File: config.mk
export PLATFORM = asap7
export DESIGN_NAME = irq_sched
export DESIGN_NICKNAME = d
export VERILOG_FILES = /design/src/rtl/irq_pkg.sv /design/src/rtl/irq_sched_prio_enc.sv /design/src/rtl/irq_sched.sv
export SDC_FILE = /design/constraint.sdc
export NUM_CORES = 1
export LEC_CHECK = 0
export BUFFER_PORTS_ARGS = -buffer_cell BUFx2_ASAP7_75t_R
export CORE_ASPECT_RATIO = 0.9
export CORE_UTILIZATION = 25
export CORNER = TC
export CTS_CLUSTER_SIZE = 30
export DETAILED_ROUTE_END_ITERATION = 16
export PLACE_DENSITY = 0.48
export SKIP_LAST_GASP = 1
export SYNTH_ARGS = -nofsm -noshare
export SYNTH_HDL_FRONTEND = slang
export SYNTH_SLANG_ARGS = --single-unit
File: constraint.sdc
# times in ps, capacitances in fF
create_clock -name clk -period 430 [get_ports clk]
set_input_delay 64.5 -clock clk [delete_from_list [all_inputs] [get_ports clk]]
set_output_delay 64.5 -clock clk [all_outputs]
set_load 2 [all_outputs]
File: src/rtl/irq_pkg.sv
// Shared definitions for the interrupt scheduler: register map, FSM states,
// source numbering and the control register layout.
package irq_pkg;

  localparam int unsigned REG_AW = 2;
  localparam int unsigned REG_DW = 8;

  localparam logic [REG_AW-1:0] IRQ_PEND = 2'd0;
  localparam logic [REG_AW-1:0] IRQ_MASK = 2'd1;
  localparam logic [REG_AW-1:0] IRQ_STAT = 2'd2;
  localparam logic [REG_AW-1:0] IRQ_CTRL = 2'd3;

  localparam int unsigned SRC_SW    = 0;
  localparam int unsigned SRC_FAULT = 1;
  localparam int unsigned SRC_T1    = 2;
  localparam int unsigned SRC_T2    = 3;
  localparam int unsigned SRC_KEY   = 4;

  typedef enum logic [1:0] {
    IDLE    = 2'b00,
    REQ     = 2'b01,
    SERVICE = 2'b10
  } irq_state_t;

  typedef struct packed {
    logic hold;
    logic gie;
  } irq_ctrl_t;

endpackage

File: src/rtl/irq_sched_prio_enc.sv
// Lowest-index-wins priority encoder; index 0 is the highest priority.
module prio_enc #(
  parameter int unsigned N = 8,
  parameter int unsigned W = 3
) (
  input  logic [N-1:0] req,
  output logic         valid_c,
  output logic [W-1:0] idx_c
);

  // Scan from the top so the lowest set index is the last assignment.
  always_comb begin
    valid_c = |req;
    idx_c   = '0;
    for (int i = N - 1; i >= 0; i--) begin
      if (req[i]) idx_c = W'(i);
    end
  end

endmodule

File: src/rtl/irq_sched.sv
// Prioritising interrupt scheduler: edge-detected pending sources, one
// committed request to the core at a time, blocked until interrupt return.
module irq_sched
  import irq_pkg::*;
#(
  parameter int unsigned N_SRC = 8,
  parameter int unsigned VEC_W = (N_SRC > 1) ? $clog2(N_SRC) : 1
) (
  input  logic              clk,
  input  logic              rst_n,
  input  logic [N_SRC-1:0]  src,
  input  logic              user_mode,
  output logic              irq_req,
  output logic [VEC_W-1:0]  irq_vec,
  input  logic              irq_ack,
  input  logic              irq_done,
  input  logic              reg_we,
  input  logic [REG_AW-1:0] reg_addr,
  input  logic [REG_DW-1:0] reg_wdata,
  output logic [REG_DW-1:0] reg_rdata
);

  irq_state_t        state;
  irq_ctrl_t         ctrl;
  logic [N_SRC-1:0]  src_q;
  logic [N_SRC-1:0]  pend;
  logic [N_SRC-1:0]  mask;
  logic [N_SRC-1:0]  rise_c;
  logic [N_SRC-1:0]  pend_clr_c;
  logic              enc_valid_c;
  logic [VEC_W-1:0]  enc_idx_c;
  logic              wr_pend_c;
  logic              wr_mask_c;
  logic              wr_ctrl_c;
  logic              ack_c;
  logic              gie_drop_c;
  logic [REG_DW-1:0] rd_c;

  assign rise_c     = src & ~src_q;
  assign wr_pend_c  = reg_we && (reg_addr == IRQ_PEND);
  assign wr_mask_c  = reg_we && (reg_addr == IRQ_MASK);
  assign wr_ctrl_c  = reg_we && (reg_addr == IRQ_CTRL);
  assign ack_c      = (state == REQ) && irq_ack;
  assign gie_drop_c = wr_ctrl_c && !reg_wdata[0];

  prio_enc #(
    .N (N_SRC),
    .W (VEC_W)
  ) u_prio_enc (
    .req     (pend & mask),
    .valid_c (enc_valid_c),
    .idx_c   (enc_idx_c)
  );

  // Software W1C and ack both clear; a same-cycle rise still sets the bit.
  always_comb begin
    pend_clr_c = wr_pend_c ? reg_wdata[N_SRC-1:0] : '0;
    if (ack_c && !ctrl.hold) pend_clr_c[irq_vec] = 1'b1;
  end

  always_comb begin
    rd_c = '0;
    case (reg_addr)
      IRQ_PEND: rd_c = REG_DW'(pend);
      IRQ_MASK: rd_c = REG_DW'(mask);
      IRQ_STAT: rd_c = {state, 6'(irq_vec)};
      IRQ_CTRL: rd_c = {6'd0, ctrl};
      default:  rd_c = '0;
    endcase
  end

  always_ff @(posedge clk or negedge rst_n) begin
    if (!rst_n) begin
      src_q     <= '0;
      pend      <= '0;
      mask      <= '0;
      ctrl      <= '0;
      reg_rdata <= '0;
    end else begin
      src_q     <= src;
      pend      <= (pend & ~pend_clr_c) | rise_c;
      reg_rdata <= rd_c;
      if (wr_mask_c) mask <= reg_wdata[N_SRC-1:0];
      if (wr_ctrl_c) ctrl <= irq_ctrl_t'(reg_wdata[1:0]);
    end
  end

  // Request FSM; the vector is latched on entry to REQ and never re-evaluated.
  always_ff @(posedge clk or negedge rst_n) begin
    if (!rst_n) begin
      state   <= IDLE;
      irq_req <= 1'b0;
      irq_vec <= '0;
    end else begin
      case (state)
        IDLE: begin
          if (ctrl.gie && user_mode && enc_valid_c) begin
            state   <= REQ;
            irq_req <= 1'b1;
            irq_vec <= enc_idx_c;
          end
        end
        REQ: begin
          if (irq_ack) begin
            state   <= SERVICE;
            irq_req <= 1'b0;
          end else if (gie_drop_c) begin
            state   <= IDLE;
            irq_req <= 1'b0;
          end
        end
        SERVICE: begin
          if (irq_done) state <= IDLE;
        end
        default: begin
          state   <= IDLE;
          irq_req <= 1'b0;
        end
      endcase
    end
  end

endmodule
### Word-level counts from Yosys, hierarchy flattened

Cells that the tools add are included.

* word-level logic and storage cells: 66
* register bits after elaboration: 40
* output and inout port bits: 12
* bits of input ports: 24

* multiplexer cells: 22
* eq/ne operators: 8
* order comparisons: 2
* bitwise operators: 8
* reduce and logical (&&, ||, !) cells: 17

Operator list (number)
* $pmux 8 s4: 1
* $and 8x8->8: 3
* $mux 3: 8
* $mux 8: 2
* $not 8->8: 2
* $or 8x8->8: 2
* $logic_and 1x1->1: 9
* $mux 2: 4
* $reduce_or 8->1: 1
* $eq 2x2->1 const B: 3
* $pmux 2 s3: 1
* $reduce_and 3->1: 2
* $eq 2x1->1 const B: 2
* $logic_not 2->1: 2
* $lt 3x4->1 const B: 1
* $mux 1: 4
* $ne 2x2->1 const B: 2
* $demux 1 s3: 1
* $ge 3x1->1 const B: 1
* $ne 3x3->1 const B: 1
* $pmux 1 s3: 1
* $logic_not 1->1: 2
* $reduce_and 2->1: 1
* $not 1->1: 1

### Depth between registers and ports, before layout

Gate-level depths: netlist of the first run.

* depth after elaboration: 9
* depth in mapped cells: 6
* mapped depth without buffers: 4

### Hierarchy

A second synthesis of the first run with hierarchy kept.

* cells, all modules: 183
* area, all modules: 29.145 um2

By module, submodules not included
* irq_sched: times used 1, cells each 166, seq. area each 15.163 um2, area an instance 27.717 um2
* prio_enc: times used 1, cells each 17, seq. area each 0.000 um2, area an instance 1.429 um2

### Least setup slack after synthesis of the first run

Ideal clock, no wire load.

* path kind: reg2reg
* from: register mask[2]
* to: register irq_vec[1]
* setup time: 23.4 ps
* clock period less this slack: 225.0 ps
* cell stages (with the launch flop): 5
* path slack: 205.0 ps
* data required time: 406.6 ps
* path buffers: 0
* arrival: 201.6 ps
* cell sequence: DFFASRHQNx1 > OAI22x1 > OR4x1 > OA211x2 > AOI21x1

* longest elaborated chain between the ends: 4
* elaborated cells on any way between the ends: 7
* those cells by class: 3 x mux; 1 x bitwise; 3 x reduce/logical

Ends and longest elaborated chain
* start: declaration: RTL line irq_sched.sv:27 `logic [N_SRC-1:0] mask;`
* start signal: assignment: RTL line irq_sched.sv:83 `if (wr_mask_c) mask <= reg_wdata[N_SRC-1:0];`
* $and 8x8->8 (*): RTL line irq_sched.sv:50 `.req (pend & mask),`
* $reduce_or 8->1 or $mux 3 (tied branches): RTL line irq_sched_prio_enc.sv:13, irq_sched_prio_enc.sv:16
* $logic_and 1x1->1 or $mux 3 (tied branches): RTL line irq_sched.sv:97, irq_sched_prio_enc.sv:16
* $reduce_and 2->1 (no line) or $mux 3 (tied branches)
* end signal: assignment: RTL line irq_sched.sv:100 `irq_vec <= enc_idx_c;`
* end: declaration: RTL line irq_sched.sv:14 `output logic [VEC_W-1:0] irq_vec,`

Mark *: on every way between the ends. The rest lies on a longest branch, timed or not.
A chain may end at the register's enable or synchronous reset.

### Worst setup path after layout of the first run

* from: register irq_vec[1]
* to: output irq_vec[1]

No word-level cell between the ends.

==> metrics, run 1 <==
run status=complete, no violations; port bufs=35; Placer Congestion=0.538; die extent in x=13.2 µm; Leakage=19.6 nW; CP max stage delay=99 ps; H-tree levels=2; worst vdd ir=2.18 mV; total clock sinks=40; CP Launch Type=register; Max Slew Vio Count=0; Vias=1986; Final Critical Period=291 ps; Crit path buffers/inverters=2; Worst Skew=3.67 ps; critical path cell sequence=INVx1 > BUFx2; Worst-Margin Slew=183 ps; post-synthesis register bit count=40; Fmax achieved=3440 MHz; largest net degree at the start of global routing=41; Num CTS Buffers=5; RSZ-0062 raised after global routing=false; GRT Total Usage=4.90%; Post-Syn Area per Cell=0.157 µm²; # setup viols final=0; io pins=36; grt ovf=0; # Post-CTS Setup Buffers=0; fin nets=278; Worst Setup End Kind=output port; finished layout cell area=34.8 µm²; max-cap violations=0; Initial DRC Count=59; share of layout cells above drive strength 1=25.9%; Area Growth Syn to Fin=22.8%; Hold Vio Cnt, Final=0; Post-Syn Instances=181; Seq/Total Area, Yosys=53.5%; CP max FO=8; Crit Path Class=reg -> out; Crit path required time=366 ps; Fill cells=523; routed len/inst=1.93 µm; first-pass GRT wire length=975 µm; worst-skew pair later-pin latency=57 ps; final WL=634 µm; remaining antenna violation count after routing=0; critical path data arrival time=226 ps; CTS tree=built; Hold Buf Count CTS=0; min-delay worst type=in -> reg; crit-path leading delay family=flip-flops; number of global-route vias before repair=1833; vias per cell=6.04; core area=112 µm²; setup TNS=0 ps; Tcrit/Tclk final=67.6%; residual DRC count=0; post-detail-place hpwl=481 µm; first-pass iteration count of the detailed router=2; die area=160 µm²; total number of yosys warnings=1; Distinct cells, synth=31; Post-Syn Area=28.3 µm²; worst rel slew slack=42.9%; Bufs on Longest Clock Path=2; Die H=12.1 µm; post-CTS sizing=0; Root Driver=BUFx4; most frequent cells in the layout=DFFASRHQNx1 (40), TIEHIx1 (40), BUFx2 (37); clock edge transition at the registers on the reported setup and hold paths=24 ps; Hold WS=7.15 ps; Initial Utilization=25.4%; diodes inserted=0; Placement Rows=37; dpl cell area=34.0 µm²; critical path's slowest cell=DFFASRHQNx1; Power Density=9460 nW/µm²; Finished Core Util=31.2%
path summary, 6_finish.rpt:
check / startpoint / end / slack [ps] / depth (start not counted)
max in group asynchronous: rst_n / ctrl[1] / 354 / 1
worst max-delay path: irq_vec[1] / irq_vec[1] / 139 / 2
worst max register to register: mask[2] / irq_vec[0] / 185 / 4
worst min register to register: irq_req / irq_req / 56 / 1
min in group asynchronous: rst_n / src_q[2] / 38 / 1
worst min-delay path: src[6] / src_q[6] / 7 / 1
logic make-up after synthesis:
group	after synthesis	synth area share [%]
compound gates	52	21.6
buf+inv	32	6.48
flops	40	53.5
other cells	1	0.154
simple gates	56	18.3
synthesized netlist by cell type (all sizes together):
cell       number  area, µm²
AND2            6      0.525
AND3            5      0.452
AND4            2      0.219
AND5            1      0.117
AO21           21       1.84
AO22            1      0.131
AO32            5      0.583
AOI21           3      0.350
AOI22           1      0.146
AOI221          3      0.612
BUF             8      0.787
DFFASRHQN      40       15.2
INV            24       1.05
NAND2          14       1.28
NAND3           1      0.160
NOR2           16       1.40
OA21            1      0.102
OA211           7      0.816
OA22            1      0.146
OA31            1      0.219
OAI22           8       1.17
OR2             4      0.379
OR3             4      0.350
OR4             3      0.306
TIEHI           1     0.0437
metal layers:
layer	routed length, µm	track usage [%]	part of all wire [%]	vias up
M5	21	1.42	3.3	0
M7	0	0	0	-
M3	278	8.75	44	94
M2	282	12.1	44	1146
M4	52	1.97	8.2	21
M6	0	0	0	0
M1	-	-	-	725
worst register-to-register path, delay by kind of cell, from the launching register on:
kind | cells | stage delay [ps]
AND/OR/NAND/NOR | 2 | 83
flip-flops | 1 | 80
AO/OA/AOI/OAI | 2 | 67
where the power goes:
group	total [mW]	internal (mW)	switching, mW
logic	0.108	0.0528	0.0554
registers	0.153	0.123	0.0297
clock network	0.0682	0.0334	0.0348
total	0.329	0.209	0.120
final cells by class:
| class | instances | area (µm²) | share of cell area [%] |
|---|---|---|---|
| Multi-Input combinational cell | 108 | 11.3 | 32.5 |
| Tap cell | 74 | 2.16 | 6.20 |
| Sequential cell | 40 | 15.2 | 43.6 |
| Inverter | 24 | 1.05 | 3.02 |
| Tie cell | 40 | 1.75 | 5.03 |
| Clock buffer | 8 | 0.831 | 2.39 |
| Timing Repair Buffer | 35 | 2.55 | 7.33 |
through the flow:
step	cells	setup WS [ps]	total power, mW
after CTS	329	139	0.332
after global placement	321	141	0.264
after detailed placement	321	137	0.265
final	329	139	0.329
after floorplan	220	205	0.236
after global routing	329	134	0.342
flip-flops by register name, indices dropped and copies added (netlist names):
register and flops:
ctrl 2, irq_req 1, irq_vec 3, mask 8, pend 8, reg_rdata 8
src_q 8, state 2
(Power assumes the default switching activity.)
==> run 2: changes to the inputs <==
- ABC_AREA: unset -> 1
- PLACE_DENSITY: 0.48 -> 0.47
- clock period: 430 -> 294 ps (I/O delays scaled with it)
==> run 2 against run 1 <==
  * Via count increased by 1.5%
  * Register-to-register slack got worse by 110 ps
  * Combinational power increased by 68%
  * Clock skew shrank 0.56 ps
  * Clock power grew 82%
  * Worst setup slack worse by 110 ps
  * Non-clock buffer count rose by 10
  * Clock-buffer cell count did not move
  * Final cell count grew 15%
  * Sequential power grew 37%
  * Hold slack worse by 2.0 ps
  * Routed wire length shrank 4.6%
  * Largest power group unchanged
==> metrics, run 2 <==
CP Launch Type=register; worst-skew pair later-pin latency=56 ps; vias per cell=5.33; placed instance count=361; die area=169 µm²; final non-filler cell total=378; most common cell after layout, fill and taps aside=BUFx2; GRT Total Usage=4.60%; r2r startpoint=mask[7]; post-CTS sizing=0; Worst Setup End Kind=output port; routed len/inst=1.60 µm; post-synthesis register bit count=40; CTS tree=built; Die H=12.4 µm; hold path start=src[7]; clock edge transition at the registers on the reported setup and hold paths=24 ps; max-cap violations=0; Worst Hold Depth=2; Worst-Margin Slew=178 ps; Max Slew Vio Count=0; run status=complete, no violations; Root Driver=BUFx4; residual DRC count=0; worst rel slew slack=44.5%; Post-Syn Area per Cell=0.142 µm²; critical path's slowest cell=DFFASRHQNx1; CP max stage delay=79 ps; Worst Skew=3.11 ps; Tcrit/Tclk final=89.4%; FF-to-FF path depth=6; port bufs=35; final WL=605 µm; Num CTS Buffers=5; fin nets=325; post-detail-place hpwl=476 µm; RSZ-0062 raised after global routing=false; Final Critical Period=263 ps; Seq/Total Area, Yosys=50.0%; WHS Endpoint=src_q[7]; Placer Congestion=0.554; Vias=2016; async set-reset flop share out of synthesis=100%; Distinct cells, synth=25; core area=119 µm²; dpl cell area=36.5 µm²; die extent in x=13.6 µm; Hold Vio Cnt, Final=0; worst vdd ir=2.69 mV; Post-Syn Instances=213; critical path data arrival time=219 ps; first-pass GRT wire length=953 µm; CP max FO=7; flop-to-flop setup slack=73 ps; finished layout cell area=38.2 µm²; most frequent cells in the layout=BUFx2 (44), INVx1 (40), DFFASRHQNx1 (40), TIEHIx1 (40), NOR2x1 (23); Post-Syn Area=30.3 µm²; Finished Core Util=32.2%; grt ovf=0; H-tree levels=2; number of global-route vias before repair=1888; setup TNS=0 ps; Area contributors post-synth=DFFASRHQNx1 (50%), NOR2x1 (6.6%), OAI21x1 (6.2%), INVx1 (5.8%), AO21x1 (5.5%); synth cell count leaders=DFFASRHQNx1 (40), INVx1 (40), NOR2x1 (23), AO21x1 (19), NAND2x1 (18); total clock sinks=40; share of layout cells above drive strength 1=21.9%; Critical R2R Capture=irq_vec[1]; io pins=36; Leakage=23.1 nW; first-pass iteration count of the detailed router=2; min-delay worst type=in -> reg; largest net degree at the start of global routing=41; Synth Flop Type=DFFASRHQNx1; Bufs on Longest Clock Path=2; remaining antenna violation count after routing=0; Initial DRC Count=21; top cell type's share of synthesized area=50.0%; Power Density=13500 nW/µm²; Area Growth Syn to Fin=26.1%; Crit path required time=250 ps; diodes inserted=0; # setup viols final=0; Fmax achieved=3800 MHz; Placement Rows=38; Crit Path Class=reg -> out; Initial Utilization=25.6%; critical path cell sequence=INVx1 > BUFx2; total number of yosys warnings=1; Yosys top cell by area=DFFASRHQNx1
-- run 2: kinds of logic after synthesis --
group	Yosys count	synth area share (%)
simple gates	74	23.1
compound gates	52	19.1
buf+inv	46	7.70
flops	40	50.0
other cells	1	0.144
-- run 2: worst max path at each step --
| stage | start | endpoint | slack [ps] |
|---|---|---|---|
| floorplan | mask[7] | irq_vec[1] | 91 |
| global placement | mask[7] | irq_vec[2] | 72 |
| detailed placement | mask[7] | irq_vec[1] | 74 |
| CTS | irq_vec[0] | irq_vec[0] | 33 |
| global route | irq_vec[0] | irq_vec[0] | 25 |
| finish | irq_vec[0] | irq_vec[0] | 31 |
-- run 2: timing repair --
| action | in CTS | in global routing |
|---|---|---|
| hold buffers | 9 | 0 |
| hold endpoints to repair | 9 | 0 |
| setup buffers | 0 | 0 |
-- run 2: report_power, final --
part           internal, mW  leakage [nW]  switching (mW)
Combinational        0.0730          14.6           0.108
Clock                0.0705          1.45          0.0532
Sequential            0.176          7.08          0.0347
Total                 0.319          23.1           0.196
-- run 2: critical path, delay by kind of cell, from the launching register on --
family,cells,cell delay [ps]
buffers and inverters,2,82
DFF,1,79
-- run 2: layer usage --
layer	wire (µm)	global-route usage (%)
M5	25	1.46
M2	254	10.6
M3	282	8.70
M7	0	0
M6	0	0
M4	43	1.80
-- run 2: through the flow --
step	hold WS, ps	setup WS, ps	total power, mW
finish	5.19	31.2	0.515
floorplan	22.9	90.5	0.349
CTS	3.32	32.6	0.519
global route	2.25	25.0	0.536
global placement	51.7	71.8	0.395
detailed placement	51.8	73.7	0.394
-- run 2: area by class of cell --
type	count	area (µm²)
fillers	595	80.4
flip-flops and latches	40	15.2
multi-input cells	126	12.8
repair buffers	45	3.30
well taps	76	2.22
inverters	43	1.92
tie cells	40	1.75
clock buffers	8	1.09
==> run 3: changes to the inputs <==
- PLACE_DENSITY: 0.47 -> 0.49
- clock period: 294 -> 220 ps (I/O delays scaled with it)
==> run 3 against run 2 <==
  * Clock power rose by 10%
  * Largest cell class unchanged
  * Routed wire length rose by 5.0%
  * Sequential share of layout area fell by 3.1 points
  * Highest routed layer unchanged
  * Core utilization rose by 2.7 points
  * Largest power group is now combinational logic
==> metrics, run 3 (synthesis results as in run 2) <==
GRT Total Usage=4.80%; Placement Rows=38; first-pass GRT wire length=991 µm; critical path cell sequence=OAI22x1 > NOR2x1 > AOI21x1 > NAND2x2 > NAND2x1 > NAND2x1; Hold WS=2.14 ps; share of layout cells above drive strength 1=31.5%; remaining antenna violation count after routing=0; FF-to-FF path depth=6; Fill cells=632; total power=711 µW; Max Slew Vio Count=0; run status=complete, no violations; diodes inserted=0; most frequent cells in the layout=BUFx2 (62), DFFASRHQNx1 (40), TIEHIx1 (40); Worst Skew=3.36 ps; CP max stage delay=72 ps; Bufs on Longest Clock Path=2; Vias=2181; largest net degree at the start of global routing=24; Initial Utilization=25.6%; Leakage=27.1 nW; Initial DRC Count=41; core area=119 µm²; Worst-Margin Slew=110 ps; CTS tree=built; number of global-route vias before repair=2043; CP max FO=4; Fmax achieved=4730 MHz; final WL=635 µm; Num CTS Buffers=5; Reg power frac=37.7%; critical path's slowest cell=DFFASRHQNx1; worst-skew pair later-pin latency=57 ps; Critical R2R Capture=irq_vec[1]; residual DRC count=0; Die H=12.4 µm; Root Driver=BUFx4; total clock sinks=40; die extent in x=13.6 µm; worst rel slew slack=65.8%; Power Density=17200 nW/µm²; worst vdd ir=3.11 mV; most common cell after layout, fill and taps aside=BUFx2; Worst Setup End Kind=register; port bufs=35; CP most frequent cell=NAND2x1; max-cap violations=0; first-pass iteration count of the detailed router=3; critical path data arrival time=251 ps; Crit path required time=259 ps; combinational share of power=43.1%; placed instance count=373; vias per cell=5.21; setup TNS=0 ps; Finished Core Util=34.9%; H-tree levels=2; switch share=39.0%; r2r startpoint=pend[7]; CP Launch Type=register; Clock power frac=19.2%; crit path launch=pend[7]; Final Critical Period=211 ps; # setup viols final=0; Placer Congestion=0.586; die area=169 µm²; clock edge transition at the registers on the reported setup and hold paths=26 ps; Crit Path Class=reg -> reg; routed len/inst=1.52 µm; flop-to-flop setup slack=9 ps; Pint=433 µW; Hold Vio Cnt, Final=0; fin nets=366; switching pwr=277 µW; min-delay worst type=in -> async; final non-filler cell total=419; Area Growth Syn to Fin=36.7%; grt ovf=0; io pins=36; Tcrit/Tclk final=96.0%; post-detail-place hpwl=505 µm
run 3: changes by cell type in the layout (fill, tap and decap cells not counted), sizes merged:
cell	change
BUF	+39
INV	+2
run 3: area by class of cell:
cell class	count	area [µm²]	area share (%)
repair buffers	86	6.74	16.3
inverters	43	1.94	4.68
clock inverters	2	0.175	0.422
flip-flops and latches	40	15.2	36.6
multi-input cells	126	12.8	30.8
well taps	76	2.22	5.35
clock buffers	6	0.685	1.65
tie cells	40	1.75	4.22
run 3: how the worst max path moves through the flow:
stage / end / slack, ps / depth (start not counted)
after floorplan: irq_vec[1] / 17 / 6
after global placement: irq_req / 8 / 5
after detailed placement: irq_req / 4 / 5
after CTS: irq_vec[2] / 5 / 6
after global routing: irq_vec[1] / -0.3 / 6
final: irq_vec[1] / 9 / 6
run 3: worst max-delay path: cells and delay by family (launching register included):
family / cells / cell delay (ps)
compound gates: 2 / 48
simple gates: 4 / 73
flops: 1 / 72
run 3: power by group through the flow:
stage	Clock, mW	Sequential (mW)	Combinational (mW)
after floorplan	0	0.278	0.189
after global placement	0	0.279	0.266
after detailed placement	0	0.279	0.267
after CTS	0.140	0.270	0.287
after global routing	0.146	0.271	0.324
final	0.137	0.268	0.306
run 3: stage by stage:
stage | area, µm² | worst slack, ps
final | 41.4 | 8.72
after global routing | 41.4 | -0.252
after CTS | 40.6 | 4.51
after detailed placement | 37.6 | 4.34
after global placement | 37.6 | 8.12
after floorplan | 32.0 | 16.5
run 3: layer usage:
layer	track usage, %	vias up	wire (µm)	share of wire, %
M1	-	901	-	-
M2	11.7	1179	280	44
M3	8.83	79	288	45
M4	1.73	22	47	7.4
M5	1.39	0	19	3.0
M6	0	0	0	0
M7	0	-	0	0
run 3: repair_timing:
item | in CTS | in global routing
hold endpoints to repair | 48 | 0
hold buffers | 27 | 0
setup endpoints to repair | 3 | 5
pin swaps | 0 | 5
resized for setup | 1 | 0
setup buffers | 2 | 9
